<file path="src/rtl/leaf_collect_pkg.sv">
// Shared types, defaults and pointer helper for the leaf collector family.
package leaf_collect_pkg;

  localparam int unsigned DEFAULT_NUM_SRC = 10;
  localparam int unsigned DEFAULT_DATA_W  = 16;

  typedef enum logic {
    OUT_EMPTY = 1'b0,
    OUT_FULL  = 1'b1
  } out_state_e;

  // Round-robin successor of idx among n slots, wrapping n-1 -> 0.
  function automatic int unsigned rr_next(input int unsigned idx, input int unsigned n);
    return (idx == n - 32'd1) ? 32'd0 : idx + 32'd1;
  endfunction

endpackage

</file>
<file path="src/rtl/rr_pick.sv">
// Combinational round-robin picker: first set request at or above ptr, wrapping.
module rr_pick #(
  parameter int unsigned NUM_SRC = 10,
  parameter int unsigned IDX_W   = $clog2(NUM_SRC)
) (
  input  logic [NUM_SRC-1:0] req,
  input  logic [IDX_W-1:0]   ptr,
  output logic [NUM_SRC-1:0] gnt_onehot,
  output logic [IDX_W-1:0]   gnt_idx,
  output logic               any
);

  logic [IDX_W-1:0] idx;

  // Scan req starting at ptr; the first hit wins.
  always_comb begin
    gnt_onehot = '0;
    gnt_idx    = '0;
    any        = 1'b0;
    idx        = '0;
    for (int unsigned off = 0; off < NUM_SRC; off++) begin
      idx = IDX_W'((32'(ptr) + off) % NUM_SRC);
      if (!any && req[idx]) begin
        any             = 1'b1;
        gnt_idx         = idx;
        gnt_onehot[idx] = 1'b1;
      end
    end
  end

endmodule

</file>
<file path="src/rtl/leaf_rr_collector.sv">
// Round-robin collector: arbitrates child streams into one registered, source-tagged stream.
module leaf_rr_collector
  import leaf_collect_pkg::*;
#(
  parameter int unsigned NUM_SRC = DEFAULT_NUM_SRC,
  parameter int unsigned DATA_W  = DEFAULT_DATA_W,
  parameter int unsigned CNT_W   = 16
) (
  input  logic                        clk,
  input  logic                        rst,
  input  logic                        enable,
  input  logic [NUM_SRC-1:0]          src_valid,
  input  logic [NUM_SRC*DATA_W-1:0]   src_data,
  output logic [NUM_SRC-1:0]          src_ready,
  output logic                        out_valid,
  output logic [DATA_W-1:0]           out_data,
  output logic [$clog2(NUM_SRC)-1:0]  out_src_id,
  input  logic                        out_ready,
  output logic [CNT_W-1:0]            fwd_count,
  output logic                        busy
);

  localparam int unsigned SRC_ID_W = $clog2(NUM_SRC);

  out_state_e          state_q, state_d;
  logic [DATA_W-1:0]   out_data_q, out_data_d;
  logic [SRC_ID_W-1:0] out_src_id_q, out_src_id_d;
  logic [SRC_ID_W-1:0] rr_ptr_q, rr_ptr_d;
  logic [CNT_W-1:0]    fwd_count_q, fwd_count_d;

  logic [DATA_W-1:0]   src_word [NUM_SRC];
  logic [NUM_SRC-1:0]  gnt_onehot;
  logic [SRC_ID_W-1:0] gnt_idx;
  logic                gnt_any;
  logic                load_en;
  logic                grant;
  logic                drain;

  // Unpack the flat child payload bus.
  for (genvar i = 0; i < NUM_SRC; i++) begin : g_unpack
    assign src_word[i] = src_data[i*DATA_W +: DATA_W];
  end

  rr_pick #(
    .NUM_SRC (NUM_SRC),
    .IDX_W   (SRC_ID_W)
  ) u_rr_pick (
    .req        (src_valid),
    .ptr        (rr_ptr_q),
    .gnt_onehot (gnt_onehot),
    .gnt_idx    (gnt_idx),
    .any        (gnt_any)
  );

  // Next-state, load/drain decisions and child accept strobes.
  always_comb begin
    state_d      = state_q;
    out_data_d   = out_data_q;
    out_src_id_d = out_src_id_q;
    rr_ptr_d     = rr_ptr_q;
    fwd_count_d  = fwd_count_q;

    drain   = (state_q == OUT_FULL) && out_ready;
    load_en = enable && ((state_q == OUT_EMPTY) || drain);
    grant   = load_en && gnt_any;

    if (drain) begin
      fwd_count_d = fwd_count_q + CNT_W'(1);
    end

    if (grant) begin
      state_d      = OUT_FULL;
      out_data_d   = src_word[gnt_idx];
      out_src_id_d = gnt_idx;
      rr_ptr_d     = SRC_ID_W'(rr_next(32'(gnt_idx), NUM_SRC));
    end else if (drain) begin
      state_d = OUT_EMPTY;
    end

    src_ready = (grant && !rst) ? gnt_onehot : '0;
  end

  // Output register, pointer, counter and state.
  always_ff @(posedge clk or posedge rst) begin
    if (rst) begin
      state_q      <= OUT_EMPTY;
      out_data_q   <= '0;
      out_src_id_q <= '0;
      rr_ptr_q     <= '0;
      fwd_count_q  <= '0;
    end else begin
      state_q      <= state_d;
      out_data_q   <= out_data_d;
      out_src_id_q <= out_src_id_d;
      rr_ptr_q     <= rr_ptr_d;
      fwd_count_q  <= fwd_count_d;
    end
  end

  assign out_valid  = (state_q == OUT_FULL);
  assign out_data   = out_data_q;
  assign out_src_id = out_src_id_q;
  assign fwd_count  = fwd_count_q;
  assign busy       = out_valid || (|src_valid);

endmodule

</file>
<file path="config.mk">
export PLATFORM = ihp-sg13g2
export DESIGN_NAME = leaf_rr_collector
export DESIGN_NICKNAME = d
export VERILOG_FILES = /design/src/rtl/leaf_collect_pkg.sv /design/src/rtl/rr_pick.sv /design/src/rtl/leaf_rr_collector.sv
export SDC_FILE = /design/constraint.sdc
export NUM_CORES = 1
export LEC_CHECK = 0
export BUFFER_PORTS_ARGS = -buffer_cell sg13g2_buf_2
export CAP_MARGIN = 40
export CORE_MARGIN = 22
export CORE_UTILIZATION = 25
export CTS_CLUSTER_SIZE = 6
export DETAILED_ROUTE_END_ITERATION = 7
export HOLD_SLACK_MARGIN = 0.02
export SLEW_MARGIN = 20
export SYNTH_ARGS = -nofsm -noshare
export SYNTH_HDL_FRONTEND = slang
export SYNTH_SLANG_ARGS = --single-unit
</file>
<file path="constraint.sdc">
create_clock -name clk -period 2.2 [get_ports clk]
set_input_delay 0.33 -clock clk [delete_from_list [all_inputs] [get_ports clk]]
set_output_delay 0.33 -clock clk [all_outputs]
set_load 0.01 [all_outputs]
</file>
==> results.py, run 1 <==
metrics = {
    "status": {
        "status": "finished with violations",
        "violations": "setup timing",
    },
    "clocking": {
        "path_clk_slew_ps": 40,
        "clk_path_buf_depth": 2,
        "ctsHtreeMaxLevel": 3,
        "root_buffer": "buf_8",
        "numCtsBuffers": 9,
        "cts_tree": "done",
        "postCtsHoldBufs": 0,
        "clk_latency_ps": 190,
        "cts_sinks": 41,
    },
    "finish": {
        "layout_commonest_cell": "buf_2",
        "register_area_mm2": 0.00202,
        "fin_nets": 1529,
        "fillers": 2831,
        "areaGrowthSynthToFinish_pct": 50.4,
        "multi_input_area_mm2": 0.00759,
        "diodes": 0,
        "design_area_mm2": 0.0165,
        "drive_gt1_share_pct": 32.1,
        "final_cell_mix": "279 x buf_2, 254 x buf_1, 65 x a22oi_1, 60 x inv_1, 56 x o21ai_1",
    },
    "critical_path": {
        "cp_top_family": "simple AND/OR/NAND/NOR gates",
        "cp-start-kind": "flop",
        "crit_buf_inv": 7,
        "path_cells": "buf_4, nor2b_2, a22oi_1, buf_1, nand3b_1, a21o_1, nand3_1, buf_1, nor2b_2, buf_2, buf_1, nand3_1, nand4_1, buf_4, nand2b_2, nor2b_2, buf_2",
        "crit_arrival_ps": 2300,
        "slowest_delay_ps": 240,
        "cp.required_ps": 1870,
        "critical_path_class": "flop to primary output",
        "path_max_fanout": 8,
        "end_kind": "primary output",
        "crit_slowest_cell": "dfrbpq_2",
    },
    "detailed_routing": {
        "drc_errors": 0,
        "totalWireLength_um": 41700,
        "vias": 8431,
        "wire_per_inst_um": 30.7,
        "vias_per_cell": 6.20,
        "dr.pass1.iters": 5,
        "final_antenna_net_count": 0,
        "drt_iter0_markers": 749,
    },
    "global_routing": {
        "gr-usage-all-layers_pct": 8.14,
        "grt_pass1_wl_um": 59600,
        "gr-total-overflow": 0,
        "antenna_found_initial": 0,
        "grt_max_degree": 9,
        "grt_pass1_vias": 8072,
    },
    "sta": {
        "min_period_ps": 2630,
        "finalHoldViolCount": 0,
        "setup_ws_ps": -433,
        "slew_viol_final": 0,
        "finalSetupViolCount": 35,
        "skew_ps": 12.2,
        "tightestPinTransition_ps": 310,
        "fmax_ghz": 0.380,
        "fin_crit_sh_pct": 120,
        "slew_headroom_pct": 87.6,
        "setup_tns_ps": -10110,
        "holdWs_ps": 276,
        "rsz0062_at_grt": "true",
        "fanout_violations": 0,
    },
    "place": {
        "place.gp.congestion": 0.614,
        "dp_hpwl_um": 34300,
        "io_buffer_count": 221,
        "dpl-instance-area_mm2": 0.0145,
    },
    "yosys": {
        "yosysWarnings": 1,
        "syn-num-nets": 1005,
        "yosysSeqAreaShare_pct": 18.3,
        "synth.avg_cell_area_um2": 13.2,
        "synth-simple-area-share_pct": 27.7,
        "synthXorXnorAreaFrac_pct": 2.90,
        "synth_compound_area_share_pct": 21.9,
        "synth_comb_area_leader": "simple AND/OR/NAND/NOR gates",
        "syn_area_mm2": 0.0110,
        "synth_mux_area_share_pct": 14.4,
        "syn-instance-count": 831,
        "ys_types": 42,
        "synth_seq_cells": 41,
        "synth_flop_cell": "dfrbpq_1",
    },
    "floorplanning": {
        "die_h_um": 254,
        "die_w_um": 254,
        "num_tap_cells": 0,
        "fp-row-count": 55,
        "floorplan.die_area_mm2": 0.0644,
        "start_util_pct": 25.3,
        "io_pins": 222,
        "core_area_mm2": 0.0435,
    },
    "worst_hold_path": {
        "hp-class": "flop to flop",
    },
    "run": {
        "max_cap_violations": 0,
    },
}
## cell type report
type | instances | share of cell area, %
multi-input combinational | 641 | 45.9
timing repair buffer | 607 | 38.5
sequential | 41 | 12.2
inverter | 55 | 1.88
clock buffer | 9 | 1.28
clock inverter | 7 | 0.230
## repair_timing
| action | CTS | global route |
|---|---|---|
| gates resized for setup | 102 | 63 |
| setup endpoints to repair | 35 | 35 |
| setup buffers | 58 | 38 |
| pin swaps | 62 | 63 |
## stage by stage
stage | std cells | utilization [%] | setup WS [ps]
after global placement | 1265 | 33.3 | -451
after floorplan | 831 | - | -37.6
after detailed placement | 1265 | 33.3 | -449
final | 1360 | 38.0 | -433
after CTS | 1334 | 36.5 | -391
after global routing | 1360 | 38.0 | -578
## sequential cells by signal, summed over array words and instances (netlist names)
signal,flops
fwd_count,16
out_data,16
out_src_id,4
rr_ptr_q,4
out_valid,1
## logic make-up after synthesis
family | after synthesis
multiplexers | 63
flip-flops | 41
AND/OR/NAND/NOR | 337
AO/OA/AOI/OAI | 219
buffers and inverters | 149
XOR/XNOR | 22
## final timing paths
kind                                  to  depth (start not counted)  slack [ps]          start
setup reg to reg             out_data[2]                         20        -390    rr_ptr_q[1]
min in group asynchronous  out_src_id[1]                          2         460            rst
max in group asynchronous    out_data[9]                          4        1040            rst
setup / recovery            src_ready[8]                         17        -430    rr_ptr_q[1]
hold / removal             fwd_count[15]                          1         280  fwd_count[15]
hold reg to reg            fwd_count[15]                          1         280  fwd_count[15]
## cells in the mapped netlist, types with 6 or more instances
| master | count | share of area [%] |
|---|---|---|
| a21oi_1 | 32 | 2.6 |
| and3_1 | 8 | 0.92 |
| nand4_1 | 9 | 0.89 |
| a221oi_1 | 35 | 4.6 |
| a21o_1 | 30 | 3.5 |
| a22oi_1 | 65 | 6.4 |
| xnor2_1 | 17 | 2.2 |
| mux2_1 | 41 | 6.8 |
| buf_1 | 25 | 1.7 |
| nand2b_1 | 37 | 3.1 |
| or2_1 | 11 | 0.91 |
| nand3_1 | 33 | 2.7 |
| nor2_1 | 58 | 3.8 |
| inv_1 | 53 | 2.6 |
| buf_4 | 17 | 2.2 |
| nand3b_1 | 10 | 1.2 |
| dfrbpq_1 | 41 | 18 |
| buf_8 | 14 | 3.0 |
| mux4_1 | 22 | 7.6 |
| nor2b_2 | 8 | 0.92 |
| nor2b_1 | 13 | 1.1 |
| buf_16 | 6 | 2.5 |
| or3_1 | 6 | 0.69 |
| nor3_1 | 14 | 1.2 |
| o21ai_1 | 56 | 4.6 |
| buf_2 | 32 | 2.6 |
| and2_1 | 53 | 4.4 |
| nand2_1 | 59 | 3.9 |
## routing by layer
metal   wire [um]  vias up  track usage [%]
Metal4       3330       13            0.365
Metal3      17100      414             12.3
Metal5        131        -                0
Metal2      21100     3942             20.8
Metal1          -     4062                -
Power of run 1 is left out: the tool's default activity adds up to more than one toggle a clock period on the data nets, which glitch-free logic cannot reach.
==> inputs of run 2 (changes only) <==
CORE_UTILIZATION = 50   (was 25)
PLACE_DENSITY = 0.8   (was unset)
==> results.py, run 2 (synthesis gave the netlist of run 1 again) <==
metrics = {
    "critical_path": {
        "ff2ff_setup_slack_ps": -690,
        "crit_arrival_ps": 2950,
        "reg2reg_from": "rr_ptr_q[1]",
        "cp.required_ps": 2260,
        "timing.rr.end": "out_data[4]",
        "worstRegToRegCells": 19,
        "path_max_fanout": 7,
        "critical_path_class": "flop to flop",
        "end_kind": "flop",
        "cp-start-kind": "flop",
    },
    "worst_hold_path": {
        "whs_path_depth": 1,
        "hp-start": "fwd_count[15]",
        "whs_endpoint": "fwd_count[15]",
        "hp-class": "flop to flop",
    },
    "detailed_routing": {
        "dr.pass1.iters": 7,
        "route.metal3.wl_um": 17500,
        "drc_errors": 0,
        "vias": 9548,
        "wirelength_metal2_um": 20300,
        "final_antenna_net_count": 0,
        "totalWireLength_um": 47100,
        "drt_iter0_markers": 1184,
        "vias_per_cell": 6.92,
        "route.metal4.wl_um": 8920,
        "wire_per_inst_um": 34.1,
        "maxUsedRoutingLayer": "Metal5",
    },
    "finish": {
        "register_area_mm2": 0.00202,
        "diodes": 0,
        "fin_util_pct": 75.0,
        "areaGrowthSynthToFinish_pct": 48.6,
        "fin_nets": 1549,
        "design_area_mm2": 0.0163,
        "final_cell_mix": "286 x buf_2, 278 x buf_1, 65 x a22oi_1, 60 x inv_1, 56 x o21ai_1",
        "fillers": 861,
        "multi_input_area_mm2": 0.00759,
        "layout_commonest_cell": "buf_2",
        "drive_gt1_share_pct": 31.5,
    },
    "sta": {
        "slew_headroom_pct": 88.2,
        "min_period_ps": 2890,
        "setup_ws_ps": -693,
        "fin_crit_sh_pct": 132,
        "holdWs_ps": 278,
        "skew_ps": 3.53,
        "rsz0062_at_grt": "true",
        "finalHoldViolCount": 0,
        "finalSetupViolCount": 35,
        "slew_viol_final": 0,
        "fmax_ghz": 0.346,
        "fanout_violations": 0,
        "tightestPinTransition_ps": 296,
    },
    "global_routing": {
        "antenna_found_initial": 0,
        "grt_max_degree": 9,
        "gr-total-overflow": 0,
        "gr-usage-all-layers_pct": 14.9,
        "grt_pass1_wl_um": 61900,
        "grt_pass1_vias": 8421,
    },
    "floorplanning": {
        "num_tap_cells": 0,
        "io_pins": 222,
        "start_util_pct": 50.4,
        "core_area_mm2": 0.0218,
        "die_w_um": 192,
        "die_h_um": 192,
        "floorplan.die_area_mm2": 0.0370,
        "fp-row-count": 39,
    },
    "clocking": {
        "ctsHtreeMaxLevel": 3,
        "cts_tree": "done",
        "clk_path_buf_depth": 2,
        "path_clk_slew_ps": 30,
        "cts_sinks": 41,
        "numCtsBuffers": 9,
        "clk_latency_ps": 180,
        "root_buffer": "buf_8",
    },
    "run": {
        "max_cap_violations": 0,
    },
    "place": {
        "dp_hpwl_um": 31900,
        "place.gp.congestion": 0.614,
        "place_ws_ps": -443,
        "io_buffer_count": 221,
        "dpl-instance-area_mm2": 0.0146,
    },
    "status": {
        "violations": "setup timing",
        "status": "finished with violations",
    },
}
[run 2: worst max-delay path, stage by stage (launching register included)]
cell and delay, ps:
dfrbpq_2 230, buf_8 110, buf_8 80, nand2b_1 150, nor2_1 280, a221oi_1 130
a21o_1 170, buf_1 120, nand2b_1 90, buf_1 90, buf_1 80, buf_2 100
or2_1 100, o21ai_1 70, or4_2 300, buf_8 110, or2_2 190, buf_2 110
a221oi_1 130, a21o_1 150
[run 2: stage by stage]
step,setup TNS [ps],std cells
after floorplan,-284,831
after global placement,-9280,1283
after detailed placement,-10920,1283
after CTS,-7980,1361
after global routing,-22520,1380
final,-19910,1380
[run 2: repair_timing]
action,4_1_cts,5_1_grt
hold endpoints to repair,0,0
pin swaps,50,25
setup buffers,70,23
gates resized for setup,120,28
hold buffers,0,0
setup endpoints to repair,35,37
[run 2: cell type report]
class / count / area share [%]
Inverter: 55 / 1.88
Clock inverter: 7 / 0.233
Sequential cell: 41 / 12.3
Clock buffer: 9 / 1.30
Multi-Input combinational cell: 641 / 46.5
Timing Repair Buffer: 627 / 37.8
[run 2: worst max-delay path by stage]
stage | startpoint | cells past startpoint | to | slack (ps)
2_1_floorplan | src_valid[5] | 14 | src_ready[9] | -40
3_3_place_gp | rr_ptr_q[0] | 16 | out_data[2] | -370
3_5_place_dp | rr_ptr_q[0] | 17 | out_data[2] | -440
4_1_cts | rr_ptr_q[1] | 16 | src_ready[4] | -360
5_1_grt | rr_ptr_q[1] | 19 | out_data[0] | -740
6_report | rr_ptr_q[1] | 19 | out_data[4] | -690
[run 2: metal layers]
layer	GRT usage, %	up-vias
Metal1	-	4092
Metal2	38.6	4284
Metal3	20.7	1091
Metal4	2.56	81
Metal5	0	-
Power of run 2 is left out for the same reason.
==> inputs of run 3 (changes only) <==
REMOVE_ABC_BUFFERS = 1   (was unset)
==> results.py, run 3 (synthesis gave the netlist of run 1 again) <==
metrics = {
    "floorplanning": {
        "core_area_mm2": 0.0218,
        "fp-row-count": 39,
        "start_util_pct": 50.4,
        "floorplan.die_area_mm2": 0.0370,
        "die_w_um": 192,
        "die_h_um": 192,
        "num_tap_cells": 0,
        "io_pins": 222,
    },
    "sta": {
        "skew_ps": 4.31,
        "slew_viol_final": 0,
        "tightestPinTransition_ps": 390,
        "slew_headroom_pct": 84.4,
        "finalHoldViolCount": 0,
        "fmax_ghz": 0.350,
        "min_period_ps": 2860,
        "finalSetupViolCount": 35,
        "fanout_violations": 0,
        "setup_ws_ps": -661,
        "rsz0062_at_grt": "true",
        "fin_crit_sh_pct": 130,
    },
    "clocking": {
        "cts_tree": "done",
        "postCtsHoldBufs": 0,
        "numCtsBuffers": 9,
        "cts_sinks": 41,
        "ctsHtreeMaxLevel": 3,
        "root_buffer": "buf_8",
        "path_clk_slew_ps": 30,
        "clk_latency_ps": 180,
        "clk_path_buf_depth": 2,
    },
    "finish": {
        "areaGrowthSynthToFinish_pct": 57.2,
        "fin_nets": 1600,
        "diodes": 0,
        "layout_commonest_cell": "buf_1",
        "final_cell_mix": "317 x buf_1, 271 x buf_2, 70 x buf_8, 65 x a22oi_1, 60 x inv_1",
        "drive_gt1_share_pct": 32.0,
        "final_cells": 1431,
    },
    "critical_path": {
        "cp.required_ps": 1870,
        "critical_path_class": "flop to primary output",
        "cp-start-kind": "flop",
        "crit_path_frequent_cell": "buf_2",
        "slowest_delay_ps": 260,
        "path_max_fanout": 5,
        "path_cells": "buf_2, xnor2_1, a22oi_1, a221oi_1, o21ai_1, buf_1, nand3_1, buf_4, nor2b_2, buf_2, nand3_1, buf_4, mux2_1, o21ai_1, nor3_2, nor2_2, buf_2",
        "crit_slowest_cell": "dfrbpq_2",
        "end_kind": "primary output",
        "crit_arrival_ps": 2530,
    },
    "status": {
        "status": "finished with violations",
        "violations": "setup timing",
    },
    "detailed_routing": {
        "dr.pass1.iters": 5,
        "vias_per_cell": 7.15,
        "vias": 10200,
        "totalWireLength_um": 51600,
        "final_antenna_net_count": 0,
        "wire_per_inst_um": 36.1,
        "drt_iter0_markers": 1424,
        "drc_errors": 0,
    },
    "global_routing": {
        "grt_use_metal3_pct": 21.5,
        "metal4_usage_pct": 3.77,
        "gr-total-overflow": 0,
        "grt_pass1_vias": 8728,
        "grt_pass1_wl_um": 66400,
        "use_metal2_pct": 41.3,
        "gr-usage-all-layers_pct": 15.9,
        "grt_busiest_layer": "Metal2",
        "grt_max_degree": 9,
        "antenna_found_initial": 0,
    },
    "place": {
        "place.gp.congestion": 0.647,
        "dp_hpwl_um": 32500,
        "dpl.cell_count": 1289,
        "io_buffer_count": 221,
    },
    "run": {
        "max_cap_violations": 0,
    },
    "worst_hold_path": {
        "hp-class": "flop to flop",
    },
}
## run 3: worst max-delay path, delay by kind of cell (launching register included)
kind                      cells  cell delay [ps]
DFF                           1              260
xor gates and xnor gates      1              130
muxes                         1              130
AOI/OAI and AO/OA             4              740
buffers and inverters         6              660
and+or+nand+nor               5              450
## run 3: metrics by stage
step	worst slack (ps)	util [%]	cell area, um2	TNS [ps]	hold WS (ps)
after floorplan	-2360	-	9670	-64160	286
after global placement	-436	67.7	14800	-11380	272
after detailed placement	-424	67.7	14800	-11820	275
after CTS	-330	75.5	16400	-7820	286
after global routing	-746	79.3	17300	-20890	317
final	-661	79.3	17300	-17500	293
## run 3: per-layer routing
| layer | up-vias | share of wire, % | routed length [um] |
|---|---|---|---|
| Metal1 | 4214 | - | - |
| Metal2 | 4634 | 42 | 21600 |
| Metal3 | 1343 | 37 | 19200 |
| Metal4 | 44 | 21 | 10700 |
| Metal5 | - | 0.39 | 200 |
## run 3: path summary, 6_finish.rpt
path / start / end / slack (ps) / depth (start not counted)
max in group asynchronous: rst / out_data[10] / 1060 / 5
hold / removal: fwd_count[5] / fwd_count[5] / 290 / 1
hold reg to reg: fwd_count[5] / fwd_count[5] / 290 / 1
setup reg to reg: rr_ptr_q[0] / out_data[13] / -580 / 20
min in group asynchronous: rst / out_data[7] / 650 / 3
setup / recovery: rr_ptr_q[0] / src_ready[3] / -660 / 17
## run 3: timing repair
action	in CTS	in global routing
setup buffers	105	41
endpoints found under the setup margin	35	37
pin swaps	78	68
gates resized for setup	115	81
## run 3: cell type report
class | instances | area, um2
multi-input cells | 641 | 7630
flip-flops and latches | 41 | 2020
clock inverters | 7 | 38.1
inverters | 55 | 307
repair buffers | 678 | 7080
fillers | 775 | 4510
clock buffers | 9 | 212
Power of run 3 is left out for the same reason.
